## config.mk

```make
export PLATFORM = ihp-sg13g2
export DESIGN_NAME = can_reg_arb
export DESIGN_NICKNAME = d
export VERILOG_FILES = /design/src/rtl/can_reg_arb.sv
export SDC_FILE = /design/constraint.sdc
export NUM_CORES = 1
export LEC_CHECK = 0
export ABC_AREA = 1
export BUFFER_PORTS_ARGS = -buffer_cell sg13g2_buf_2
export CAP_MARGIN = 20
export CORE_ASPECT_RATIO = 0.6
export CORE_UTILIZATION = 25
export CTS_CLUSTER_SIZE = 8
export DETAILED_ROUTE_END_ITERATION = 12
export HOLD_SLACK_MARGIN = 0.06
export MAX_ROUTING_LAYER = Metal4
export PLACE_DENSITY = 0.55
export SLEW_MARGIN = 20
export SYNTH_ARGS = -nofsm -noshare
export SYNTH_HDL_FRONTEND = slang
export SYNTH_SLANG_ARGS = --single-unit
```

## constraint.sdc

```tcl
create_clock -name clk_i -period 1.24 [get_ports clk_i]
set_clock_uncertainty 0.15 [all_clocks]
set_input_delay 0.248 -clock clk_i [delete_from_list [all_inputs] [get_ports clk_i]]
set_output_delay 0.248 -clock clk_i [all_outputs]
set_load 0.01 [all_outputs]
```

## src/rtl/can_reg_arb.sv

```systemverilog
// can_reg_arb: two-master round-robin arbiter for a single CAN controller
// register port. Each master holds req until it sees its one-cycle ack.
// The FSM walks IDLE -> ACCESS -> (RD_WAIT) -> DONE -> IDLE.
//
// Handshake: a master raises mN_req_i with we/addr/wdata stable and holds it
// until mN_ack_o pulses. The ack is a single-cycle pulse, and read data is
// already valid on mN_rdata_o in the ack cycle. A req that is high in the
// cycle after the ack starts a new transaction.
module can_reg_arb #(
  parameter int RD_LAT = 1
) (
  input  logic       clk_i,
  input  logic       rst_i,
  input  logic       m0_req_i,
  input  logic       m0_we_i,
  input  logic [7:0] m0_addr_i,
  input  logic [7:0] m0_wdata_i,
  output logic       m0_ack_o,
  output logic [7:0] m0_rdata_o,
  input  logic       m1_req_i,
  input  logic       m1_we_i,
  input  logic [7:0] m1_addr_i,
  input  logic [7:0] m1_wdata_i,
  output logic       m1_ack_o,
  output logic [7:0] m1_rdata_o,
  output logic       reg_we_o,
  output logic       reg_re_o,
  output logic [7:0] reg_addr_o,
  output logic [7:0] reg_data_in_o,
  input  logic [7:0] reg_data_out_i,
  output logic       reg_rst_o,
  output logic [1:0] state_o
);

  localparam logic [1:0] S_IDLE    = 2'd0;
  localparam logic [1:0] S_ACCESS  = 2'd1;
  localparam logic [1:0] S_RD_WAIT = 2'd2;
  localparam logic [1:0] S_DONE    = 2'd3;

  localparam logic [2:0] LAT = 3'(RD_LAT);

  logic [1:0] r_state;
  logic       r_last;     // 1 = m1 was granted last
  logic       r_sel;      // current winner, 1 = m1
  logic       r_we;
  logic [7:0] r_addr;
  logic [7:0] r_wdata;
  logic [2:0] r_cnt;
  logic [7:0] r_rdata0;
  logic [7:0] r_rdata1;
  logic       r_reg_rst;

  logic       w_any_req;
  logic       w_grant_m1;
  logic       w_access;
  logic       w_done;

  // On a tie the master that was not granted last wins.
  assign w_any_req  = m0_req_i | m1_req_i;
  assign w_grant_m1 = (m0_req_i & m1_req_i) ? ~r_last : m1_req_i;

  // Main FSM: grant, strobe, optional read wait, completion.
  always_ff @(posedge clk_i) begin
    if (rst_i) begin
      r_state  <= S_IDLE;
      r_last   <= 1'b1;
      r_sel    <= 1'b0;
      r_we     <= 1'b0;
      r_addr   <= 8'h00;
      r_wdata  <= 8'h00;
      r_cnt    <= 3'd0;
      r_rdata0 <= 8'h00;
      r_rdata1 <= 8'h00;
    end else begin
      case (r_state)
        S_IDLE: begin
          if (w_any_req) begin
            r_sel   <= w_grant_m1;
            r_last  <= w_grant_m1;
            r_we    <= w_grant_m1 ? m1_we_i    : m0_we_i;
            r_addr  <= w_grant_m1 ? m1_addr_i  : m0_addr_i;
            r_wdata <= w_grant_m1 ? m1_wdata_i : m0_wdata_i;
            r_state <= S_ACCESS;
          end
        end
        S_ACCESS: begin
          if (r_we) begin
            r_state <= S_DONE;
          end else begin
            r_cnt   <= 3'd1;
            r_state <= S_RD_WAIT;
          end
        end
        S_RD_WAIT: begin
          if (r_cnt == LAT) begin
            if (r_sel) r_rdata1 <= reg_data_out_i;
            else       r_rdata0 <= reg_data_out_i;
            r_state <= S_DONE;
          end else begin
            r_cnt <= r_cnt + 3'd1;
          end
        end
        S_DONE: begin
          r_state <= S_IDLE;
        end
        default: begin
          r_state <= S_IDLE;
        end
      endcase
    end
  end

  // Register-port reset is a one-cycle delayed copy of the block reset.
  always_ff @(posedge clk_i) begin
    r_reg_rst <= rst_i;
  end

  // A reset in the strobe or ack cycle aborts the transaction, so the
  // strobes and acks are masked while rst_i is high.
  assign w_access = (r_state == S_ACCESS) & ~rst_i;
  assign w_done   = (r_state == S_DONE) & ~rst_i;

  assign reg_we_o      = w_access & r_we;
  assign reg_re_o      = w_access & ~r_we;
  assign reg_addr_o    = r_addr;
  assign reg_data_in_o = r_wdata;
  assign reg_rst_o     = r_reg_rst;

  assign m0_ack_o   = w_done & ~r_sel;
  assign m1_ack_o   = w_done & r_sel;
  assign m0_rdata_o = r_rdata0;
  assign m1_rdata_o = r_rdata1;

  assign state_o = r_state;

endmodule

```

==> flow_summary.json, run 1 <==
{
  "wirelength_um": 9350,
  "gr-total-overflow": 0,
  "antenna_cells": 0,
  "hold_class": "input port to flop",
  "slew_viol_final": 0,
  "gp_congestion": 0.6439,
  "num_io_pins": 85,
  "core_sq_um": 15240,
  "layout_common_cells": "buf_2 (96), nor2_1 (52), dfrbpq_1 (41), tiehi (41), nor2b_1 (35)",
  "die_h_um": 132.0,
  "grt_pass1_wl_um": 14540,
  "core.rowCount": 25,
  "status": "completed",
  "rsz0062_at_grt": "yes",
  "path_class": "flop to primary output",
  "leakagePower_nw": 633.7,
  "grt_pass1_vias": 2282,
  "grt_max_degree": 9,
  "slowest_stage": "dfrbpq_1",
  "hpwlAfterDp_um": 7688,
  "min_period_ps": 1192,
  "crit_fanout": 6,
  "clock_sinks": 41,
  "power_density_nw_per_um2": 664.8,
  "area_growth_pct": 38.84,
  "cts_made_buffers": 9,
  "vias_per_cell": 4.825,
  "arrival_ps": 790,
  "yosys_warnings": 1,
  "antenna_found_initial": 0,
  "tightestPinTransition_ps": 196.4,
  "clock_latency_ps": 170,
  "drc": 0,
  "ctsLongestPathBuffers": 2,
  "fp.dieW_um": 196.6,
  "cts_max_level": 3,
  "utilization": 0.3570,
  "max_freq_ghz": 0.8386,
  "drive_above_1_share": 0.2877,
  "ys_ff_latch": 41,
  "tapCellCount": 0,
  "syn-instance-count": 265,
  "start_util": 0.2571,
  "syn_area_per_cell_sq_um": 14.79,
  "setup_violations": 0,
  "pre_cts_ws_ps": 34.21,
  "post-route-period-util": 0.9617,
  "slew_headroom": 0.9217,
  "cpPeakStageDelay_ps": 220,
  "port-buffer-count": 84,
  "hold_slack_ps": 87.42,
  "ys_seq_area_frac": 0.5125,
  "clkTransAtPathRegs_ps": 30,
  "wl_per_cell_um": 22.05,
  "grt_usage": 0.06954,
  "finalHoldViolations": 0,
  "worst_slack_ps": 47.54,
  "ant_nets": 0,
  "num_vias": 2046,
  "ir_worst_vdd_uv": 5996,
  "firstDrtPassIters": 4,
  "first_iter_violations": 100,
  "maxCapViolCount": 0,
  "cts_tree": "done",
  "layout_commonest_cell": "buf_2",
  "cp_cell_sequence": "nand2_1 -> nor3_1 -> buf_2",
  "end_kind": "primary output",
  "clockRootBuffer": "buf_8",
  "synth.distinct_cells": 24,
  "worst_ep_required_time_ps": 840,
  "cp-start-kind": "flop",
  "dieArea_sq_um": 25950,
  "final_nets": 465,
  "drv_fanout": 0,
  "synth_area_sq_um": 3919
}
[where the power goes]
part / switching (mW) / internal, mW
logic: 0.358 / 0.300
clock network: 0.370 / 0.550
registers: 0.0585 / 1.98
[kinds of logic (layout without fill, tap and decap cells)]
kind of cell           count (synthesis)  in the layout  synth area share
AO/OA/AOI/OAI                         24             24           0.05694
XOR/XNOR                               1              1          0.003704
buffers and inverters                 31            150           0.06481
flip-flops                            41             41            0.5125
other                                  1             41          0.001852
AND/OR/NAND/NOR                      167            167            0.3602
[timing repair]
action | in CTS | in global routing
setup buffers | 0 | 2
endpoints found under the setup margin | 0 | 27
resized for setup | 0 | 4
hold endpoints to repair | 1 | 0
hold buffers | 1 | 0
[Yosys cell counts]
cell type	number	area [sq um]
buf_8	1	23.59
nor2b_1	35	317.5
nor4_1	1	10.89
dfrbpq_1	41	2009
o21ai_1	18	163.3
a21oi_1	5	45.36
buf_1	2	14.52
xnor2_1	1	14.52
nor3_1	21	190.5
buf_2	6	54.43
inv_2	3	21.77
tiehi	1	7.258
and3_1	1	12.70
a21oi_2	1	14.52
nand2_1	30	217.7
buf_4	4	58.06
nand3_1	5	45.36
inv_1	15	81.65
nor2_2	2	21.77
nand2_2	1	10.89
nor3_2	1	16.33
nand4_1	16	174.2
nor2_1	53	384.7
nand2b_1	1	9.072
[state kept, by name (all words and copies together), names as in the netlist]
name,cells
state_o,2
r_cnt,3
reg_rst_o,1
reg_addr_o,8
reg_data_in_o,8
m0_rdata_o,8
r_sel,1
m1_rdata_o,8
r_last,1
r_we,1
[through the flow]
| step | power, mW | area (sq um) | instances | setup TNS (ps) |
|---|---|---|---|---|
| global placement | 2.700 | 5113 | 405 | 0 |
| finish | 3.617 | 5441 | 424 | 0 |
| detailed placement | 2.711 | 5113 | 405 | 0 |
| CTS | 3.654 | 5380 | 422 | 0 |
| floorplan | 2.419 | 4209 | 305 | 0 |
| global route | 3.818 | 5441 | 424 | -150.4 |
[final cells by class]
| type | count | area (sq um) |
|---|---|---|
| fill | 1028 | 9800 |
| tie | 41 | 297.6 |
| clock buffer | 9 | 212.3 |
| multi-input combinational | 192 | 1660 |
| inverter | 18 | 103.4 |
| sequential | 41 | 2009 |
| timing repair buffer | 116 | 1121 |
| clock inverter | 7 | 38.10 |
[critical path, delay by kind of cell (launching register included)]
family / cells / cell delay [ps]
flip-flops: 1 / 220
AND/OR/NAND/NOR: 2 / 270
buffers and inverters: 1 / 120
[metal layers]
| layer | track usage | vias up | routed length (um) |
|---|---|---|---|
| Metal3 | 0.08893 | 2 | 4544 |
| Metal1 | - | 1170 | - |
| Metal2 | 0.1136 | 874 | 4801 |
| Metal4 | 0 | 0 | 4 |
| Metal5 | - | - | 0 |
[worst paths after layout]
path | cells past startpoint | startpoint | slack (ps) | endpoint
max | 3 | state_o[0]$_SDFFE_PP0P_ | 50 | m0_ack_o
min | 2 | rst_i | 90 | r_sel$_SDFFE_PP0P_
max reg2reg | 6 | state_o[1]$_SDFFE_PP0P_ | 70 | reg_addr_o[6]$_SDFFE_PP0P_
min reg2reg | 2 | m0_rdata_o[3]$_SDFFE_PP0P_ | 160 | m0_rdata_o[3]$_SDFFE_PP0P_
Note: power is estimated with default switching activity, not from simulation.
==> inputs of run 2 (changes only) <==
--- a/config.mk
+++ b/config.mk
@@ -10,11 +10,12 @@
 export CAP_MARGIN = 20
 export CORE_ASPECT_RATIO = 0.6
 export CORE_UTILIZATION = 25
+export CTS_BUF_LIST = sg13g2_buf_4 sg13g2_buf_8
 export CTS_CLUSTER_SIZE = 8
 export DETAILED_ROUTE_END_ITERATION = 12
 export HOLD_SLACK_MARGIN = 0.06
 export MAX_ROUTING_LAYER = Metal4
-export PLACE_DENSITY = 0.55
+export PLACE_DENSITY = 0.56
 export SLEW_MARGIN = 20
 export SYNTH_ARGS = -nofsm -noshare
 export SYNTH_HDL_FRONTEND = slang
==> flow_summary.json, run 2 (same netlist as run 1, synthesis figures left out) <==
{
  "worst_ep_required_time_ps": 840,
  "slowest_stage": "dfrbpq_1",
  "first_iter_violations": 84,
  "dpl.cell_count": 403,
  "num_vias": 2061,
  "seq_area_sq_um": 2012,
  "vias_per_cell": 4.895,
  "num_io_pins": 85,
  "gr-total-overflow": 0,
  "clock_latency_ps": 170,
  "arrival_ps": 740,
  "path_class": "flop to primary output",
  "pre_cts_ws_ps": 33.16,
  "setup_violations": 0,
  "max_freq_ghz": 0.8763,
  "clock_sinks": 41,
  "drv_fanout": 0,
  "slew_headroom": 0.9149,
  "hold_class": "input port to flop",
  "start_util": 0.2571,
  "dieArea_sq_um": 25950,
  "core.rowCount": 25,
  "clockRootBuffer": "buf_8",
  "layout_commonest_cell": "buf_2",
  "die_h_um": 132.0,
  "grt_usage": 0.06834,
  "wl_per_cell_um": 22.38,
  "cts_max_level": 3,
  "gp_congestion": 0.6740,
  "drc": 0,
  "design_area_sq_um": 5405,
  "final_nets": 462,
  "cpPeakStageDelay_ps": 220,
  "slew_viol_final": 0,
  "firstDrtPassIters": 4,
  "port-buffer-count": 84,
  "area_growth_pct": 37.92,
  "worst_slack_ps": 98.81,
  "grt_pass1_wl_um": 14150,
  "post-route-period-util": 0.9203,
  "power_density_nw_per_um2": 669.8,
  "layout_common_cells": "buf_2 (91), nor2_1 (52), tiehi (41)",
  "grt_pass1_vias": 2183,
  "crit_fanout": 6,
  "rsz0062_at_grt": "no",
  "core_sq_um": 15240,
  "drive_above_1_share": 0.2874,
  "grt_max_degree": 9,
  "multiInputGateArea_sq_um": 1675,
  "finalHoldViolations": 0,
  "wirelength_um": 9421,
  "hold_buffers": 0,
  "fin_cells": 421,
  "cp-start-kind": "flop",
  "antenna_found_initial": 0,
  "tightestPinTransition_ps": 213.4,
  "end_kind": "primary output",
  "ctsLongestPathBuffers": 2,
  "antenna_cells": 0,
  "cp_cell_sequence": "inv_2 -> nor3_1 -> buf_2",
  "status": "completed",
  "cts_tree": "done",
  "tapCellCount": 0,
  "fp.dieW_um": 196.6,
  "min_period_ps": 1141,
  "fin_setup_tns_ps": 0,
  "maxCapViolCount": 0,
  "clkTransAtPathRegs_ps": 30,
  "leakagePower_nw": 633.6,
  "nFillCells": 1036,
  "hpwlAfterDp_um": 7774,
  "placed_area_sq_um": 5073,
  "utilization": 0.3546,
  "ir_worst_vdd_uv": 3490,
  "ant_nets": 0,
  "cts_made_buffers": 9
}
==> run 2: cell types whose count changed in the layout (fill, tap and decap cells not counted), sizes merged <==
cell | previous run | this run
buf | 124 | 122
dlygate4sd3 | 1 | 0
==> run 2: worst max-delay path: cells and delay by family (launching register included) <==
kind	cells	cell delay, ps
AND/OR/NAND/NOR	1	150
flip-flops	1	220
buffers and inverters	2	200
==> run 2: final timing paths <==
path	from	end	slack, ps	cells past startpoint
setup / recovery	r_sel$_SDFFE_PP0P_	m1_ack_o	100	3
hold / removal	rst_i	reg_rst_o$_DFF_P_	80	1
setup reg to reg	r_cnt[0]$_SDFFE_PP0P_	m1_rdata_o[4]$_SDFFE_PP0P_	110	6
hold reg to reg	m1_rdata_o[1]$_SDFFE_PP0P_	m1_rdata_o[1]$_SDFFE_PP0P_	160	2
==> run 2: timing repair <==
item / CTS / global route
setup buffers: 0 / 2
resized for setup: 2 / 7
pin swaps: 0 / 2
cloned: 0 / 0
endpoints found under the hold margin: 0 / 0
endpoints found under the setup margin: 1 / 34
==> run 2: final cells by class <==
type / instances / area share
clock inverter: 7 / 0.007049
clock buffer: 9 / 0.03927
tie: 41 / 0.05505
inverter: 18 / 0.01947
multi-input combinational: 192 / 0.3098
sequential: 41 / 0.3723
timing repair buffer: 113 / 0.1970
==> run 2: power by group <==
group / switching (mW) / internal (mW)
combinational: 0.357 / 0.291
clock: 0.374 / 0.550
sequential: 0.0645 / 1.98
==> run 2: stage by stage <==
step	total power [mW]	hold slack (ps)
floorplan	2.419	130.2
CTS	3.646	63.82
global placement	2.692	149.0
finish	3.620	79.54
global route	3.800	67.66
detailed placement	2.696	150.5
==> run 2: metal layers <==
layer | part of all wire | vias to the layer above | GRT usage | routed length, um
Metal1 | - | 1160 | - | -
Metal2 | 0.51 | 878 | 0.1106 | 4783
Metal3 | 0.48 | 23 | 0.08814 | 4545
Metal4 | 0.0098 | 0 | 0 | 92
Metal5 | 0 | - | - | 0
==> inputs of run 3 (changes only) <==
--- a/config.mk
+++ b/config.mk
@@ -5,17 +5,17 @@
 export SDC_FILE = /design/constraint.sdc
 export NUM_CORES = 1
 export LEC_CHECK = 0
-export ABC_AREA = 1
+export ABC_AREA = 0
 export BUFFER_PORTS_ARGS = -buffer_cell sg13g2_buf_2
 export CAP_MARGIN = 20
 export CORE_ASPECT_RATIO = 0.6
-export CORE_UTILIZATION = 25
+export CORE_UTILIZATION = 40
 export CTS_BUF_LIST = sg13g2_buf_4 sg13g2_buf_8
 export CTS_CLUSTER_SIZE = 8
 export DETAILED_ROUTE_END_ITERATION = 12
 export HOLD_SLACK_MARGIN = 0.06
 export MAX_ROUTING_LAYER = Metal4
-export PLACE_DENSITY = 0.56
+export PLACE_DENSITY = 0.77
 export SLEW_MARGIN = 20
 export SYNTH_ARGS = -nofsm -noshare
 export SYNTH_HDL_FRONTEND = slang
==> constraint.sdc (replaced) <==
create_clock -name clk_i -period 1.44 [get_ports clk_i]
set_clock_uncertainty 0.15 [all_clocks]
set_input_delay 0.288 -clock clk_i [delete_from_list [all_inputs] [get_ports clk_i]]
set_output_delay 0.288 -clock clk_i [all_outputs]
set_load 0.01 [all_outputs]
==> flow_summary.json, run 3 <==
{
  "critPathLaunch": "state_o[1]$_SDFFE_PP0P_",
  "setup_violations": 0,
  "port-buffer-count": 84,
  "final_nets": 430,
  "slew_headroom": 0.9079,
  "synth_area_leaders": "dfrbpq_1 (50%), a221oi_1 (13%), mux2_1 (7.2%), nor2b_1 (6.1%), o21ai_1 (4.7%)",
  "cp-start-kind": "flop",
  "first_iter_violations": 106,
  "die_h_um": 112.9,
  "rsz0062_at_grt": "no",
  "ys_ff_latch": 41,
  "crit_buf_inv": 3,
  "seq_area_sq_um": 2009,
  "cts_max_level": 3,
  "drive_above_1_share": 0.2519,
  "hpwlAfterDp_um": 7378,
  "gp_congestion": 0.6759,
  "grt_pass1_wl_um": 14410,
  "area_growth_pct": 31.73,
  "min_period_ps": 1318,
  "clock_latency_ps": 220,
  "core.rowCount": 20,
  "synth_commonest_cells": "dfrbpq_1 (41), a221oi_1 (35), nor2b_1 (27)",
  "end_kind": "primary output",
  "num_io_pins": 85,
  "synth.most_common_cell": "dfrbpq_1",
  "firstDrtPassIters": 4,
  "synth.distinct_cells": 26,
  "ant_nets": 0,
  "dieArea_sq_um": 18620,
  "leakagePower_nw": 303.9,
  "yosys_warnings": 1,
  "hold_buffers": 0,
  "crit_fanout": 8,
  "syn-instance-count": 238,
  "grt_max_degree": 9,
  "fp.dieW_um": 164.9,
  "syn_area_per_cell_sq_um": 17.01,
  "rr_endpoint": "reg_addr_o[0]$_SDFFE_PP0P_",
  "drc": 0,
  "r2r_cells": 5,
  "wl_per_cell_um": 23.24,
  "tapCellCount": 0,
  "yosysTopAreaCellShare": 0.4962,
  "min_to": "reg_data_in_o[7]$_SDFFE_PP0P_",
  "maxCapViolCount": 0,
  "utilization": 0.5443,
  "tightestPinTransition_ps": 230.9,
  "path_class": "flop to primary output",
  "clkTransAtPathRegs_ps": 50,
  "max_freq_ghz": 0.7585,
  "finalHoldViolations": 0,
  "regToRegSetupSlack_ps": 160,
  "wirelength_um": 9042,
  "slowest_stage": "dfrbpq_1",
  "reg2reg_from": "state_o[0]$_SDFFE_PP0P_",
  "post-route-period-util": 0.9156,
  "fin_setup_tns_ps": 0,
  "postCtsSetupRepairBufs": 0,
  "worst_ep_required_time_ps": 1000,
  "grt_pass1_vias": 2326,
  "hold_class": "input port to flop",
  "ir_worst_vdd_uv": 4780,
  "cp_cell_sequence": "buf_1 -> inv_1 -> nor3_1 -> buf_2",
  "synth_top_area_cell": "dfrbpq_1",
  "synth_area_sq_um": 4048,
  "power_density_nw_per_um2": 496.7,
  "vias_per_cell": 5.375,
  "layout_commonest_cell": "buf_2",
  "slew_viol_final": 0,
  "post_cts_resized": 0,
  "arrival_ps": 880,
  "core_sq_um": 9798,
  "multiInputGateArea_sq_um": 1742,
  "ys_seq_area_frac": 0.4962,
  "hold_depth": 3,
  "status": "completed",
  "clockRootBuffer": "buf_4",
  "grt_usage": 0.09406,
  "gr-total-overflow": 0,
  "antenna_found_initial": 0,
  "ctsLongestPathBuffers": 2,
  "num_vias": 2091,
  "drt-metal2-wl_um": 4707,
  "hold_start": "m0_wdata_i[7]",
  "antenna_cells": 0,
  "synth_flop_cell": "dfrbpq_1",
  "clock_sinks": 41,
  "cts_made_buffers": 9,
  "crit_family": "buffers and inverters",
  "drv_fanout": 0,
  "wl_metal4_um": 143,
  "nFillCells": 559,
  "cpPeakStageDelay_ps": 250,
  "layout_common_cells": "buf_2 (86), dfrbpq_1 (41), tiehi (41)",
  "cts_tree": "done",
  "wl_metal3_um": 4191,
  "start_util": 0.4131
}
## run 3: cell count changes in the layout (fill, tap and decap cells not counted), moves of 7 or more
cell	before	now
nor2_1	52	8
a221oi_1	0	35
nand2_1	29	3
and2_1	0	19
mux2_1	0	16
nor3_1	20	4
nand4_1	16	1
buf_1	16	29
buf_8	13	0
inv_1	21	30
nor2b_1	35	27
buf_4	2	9
## run 3: per-stage QoR
| step | setup slack (ps) | power, mW | area (sq um) | hold slack (ps) | cells |
|---|---|---|---|---|---|
| after detailed placement | 140.6 | 2.159 | 5164 | 149.1 | 373 |
| after global placement | 194.7 | 2.144 | 5164 | 146.9 | 373 |
| after floorplan | 174.1 | 1.974 | 4338 | 137.3 | 278 |
| final | 121.6 | 2.648 | 5333 | 99.35 | 389 |
| after global routing | 10.09 | 2.767 | 5333 | 81.27 | 389 |
| after CTS | 103.3 | 2.665 | 5333 | 89.30 | 389 |
## run 3: kinds of logic after synthesis
| family | Yosys count | synth area share |
|---|---|---|
| AND/OR/NAND/NOR | 73 | 0.1650 |
| AO/OA/AOI/OAI | 64 | 0.1936 |
| buffers and inverters | 43 | 0.07172 |
| flip-flops | 41 | 0.4962 |
| multiplexers | 16 | 0.07172 |
| other | 1 | 0.001793 |
## run 3: area by class of cell
class | instances | area share
Sequential cell | 41 | 0.3767
Tie cell | 41 | 0.05580
Inverter | 23 | 0.02348
Clock buffer | 9 | 0.02450
Multi-Input combinational cell | 153 | 0.3266
Timing Repair Buffer | 115 | 0.1858
Clock inverter | 7 | 0.007145
## run 3: layer usage
metal | share of wire | global-route usage | up-vias
Metal1 | - | - | 1145
Metal2 | 0.52 | 0.1605 | 914
Metal3 | 0.46 | 0.1151 | 32
Metal4 | 0.016 | 0 | 0
Metal5 | 0 | - | -
## run 3: worst reg2reg max path: cells and delay by family, from the launching register on
family | cells | stage delay (ps)
compound gates | 2 | 270
buf+inv | 2 | 310
flops | 1 | 260
simple gates | 1 | 140
## run 3: how the worst max path moves through the flow
stage | to | depth (start not counted)
floorplan | m0_rdata_o[0]$_SDFFE_PP0P_ | 4
global placement | reg_addr_o[0]$_SDFFE_PP0P_ | 5
detailed placement | reg_addr_o[5]$_SDFFE_PP0P_ | 6
CTS | m1_ack_o | 4
global route | m1_ack_o | 4
finish | m1_ack_o | 4
## run 3: where the power goes
group          switching [mW]  internal (mW)
Clock                   0.262          0.244
Combinational           0.243          0.193
Sequential             0.0448           1.66
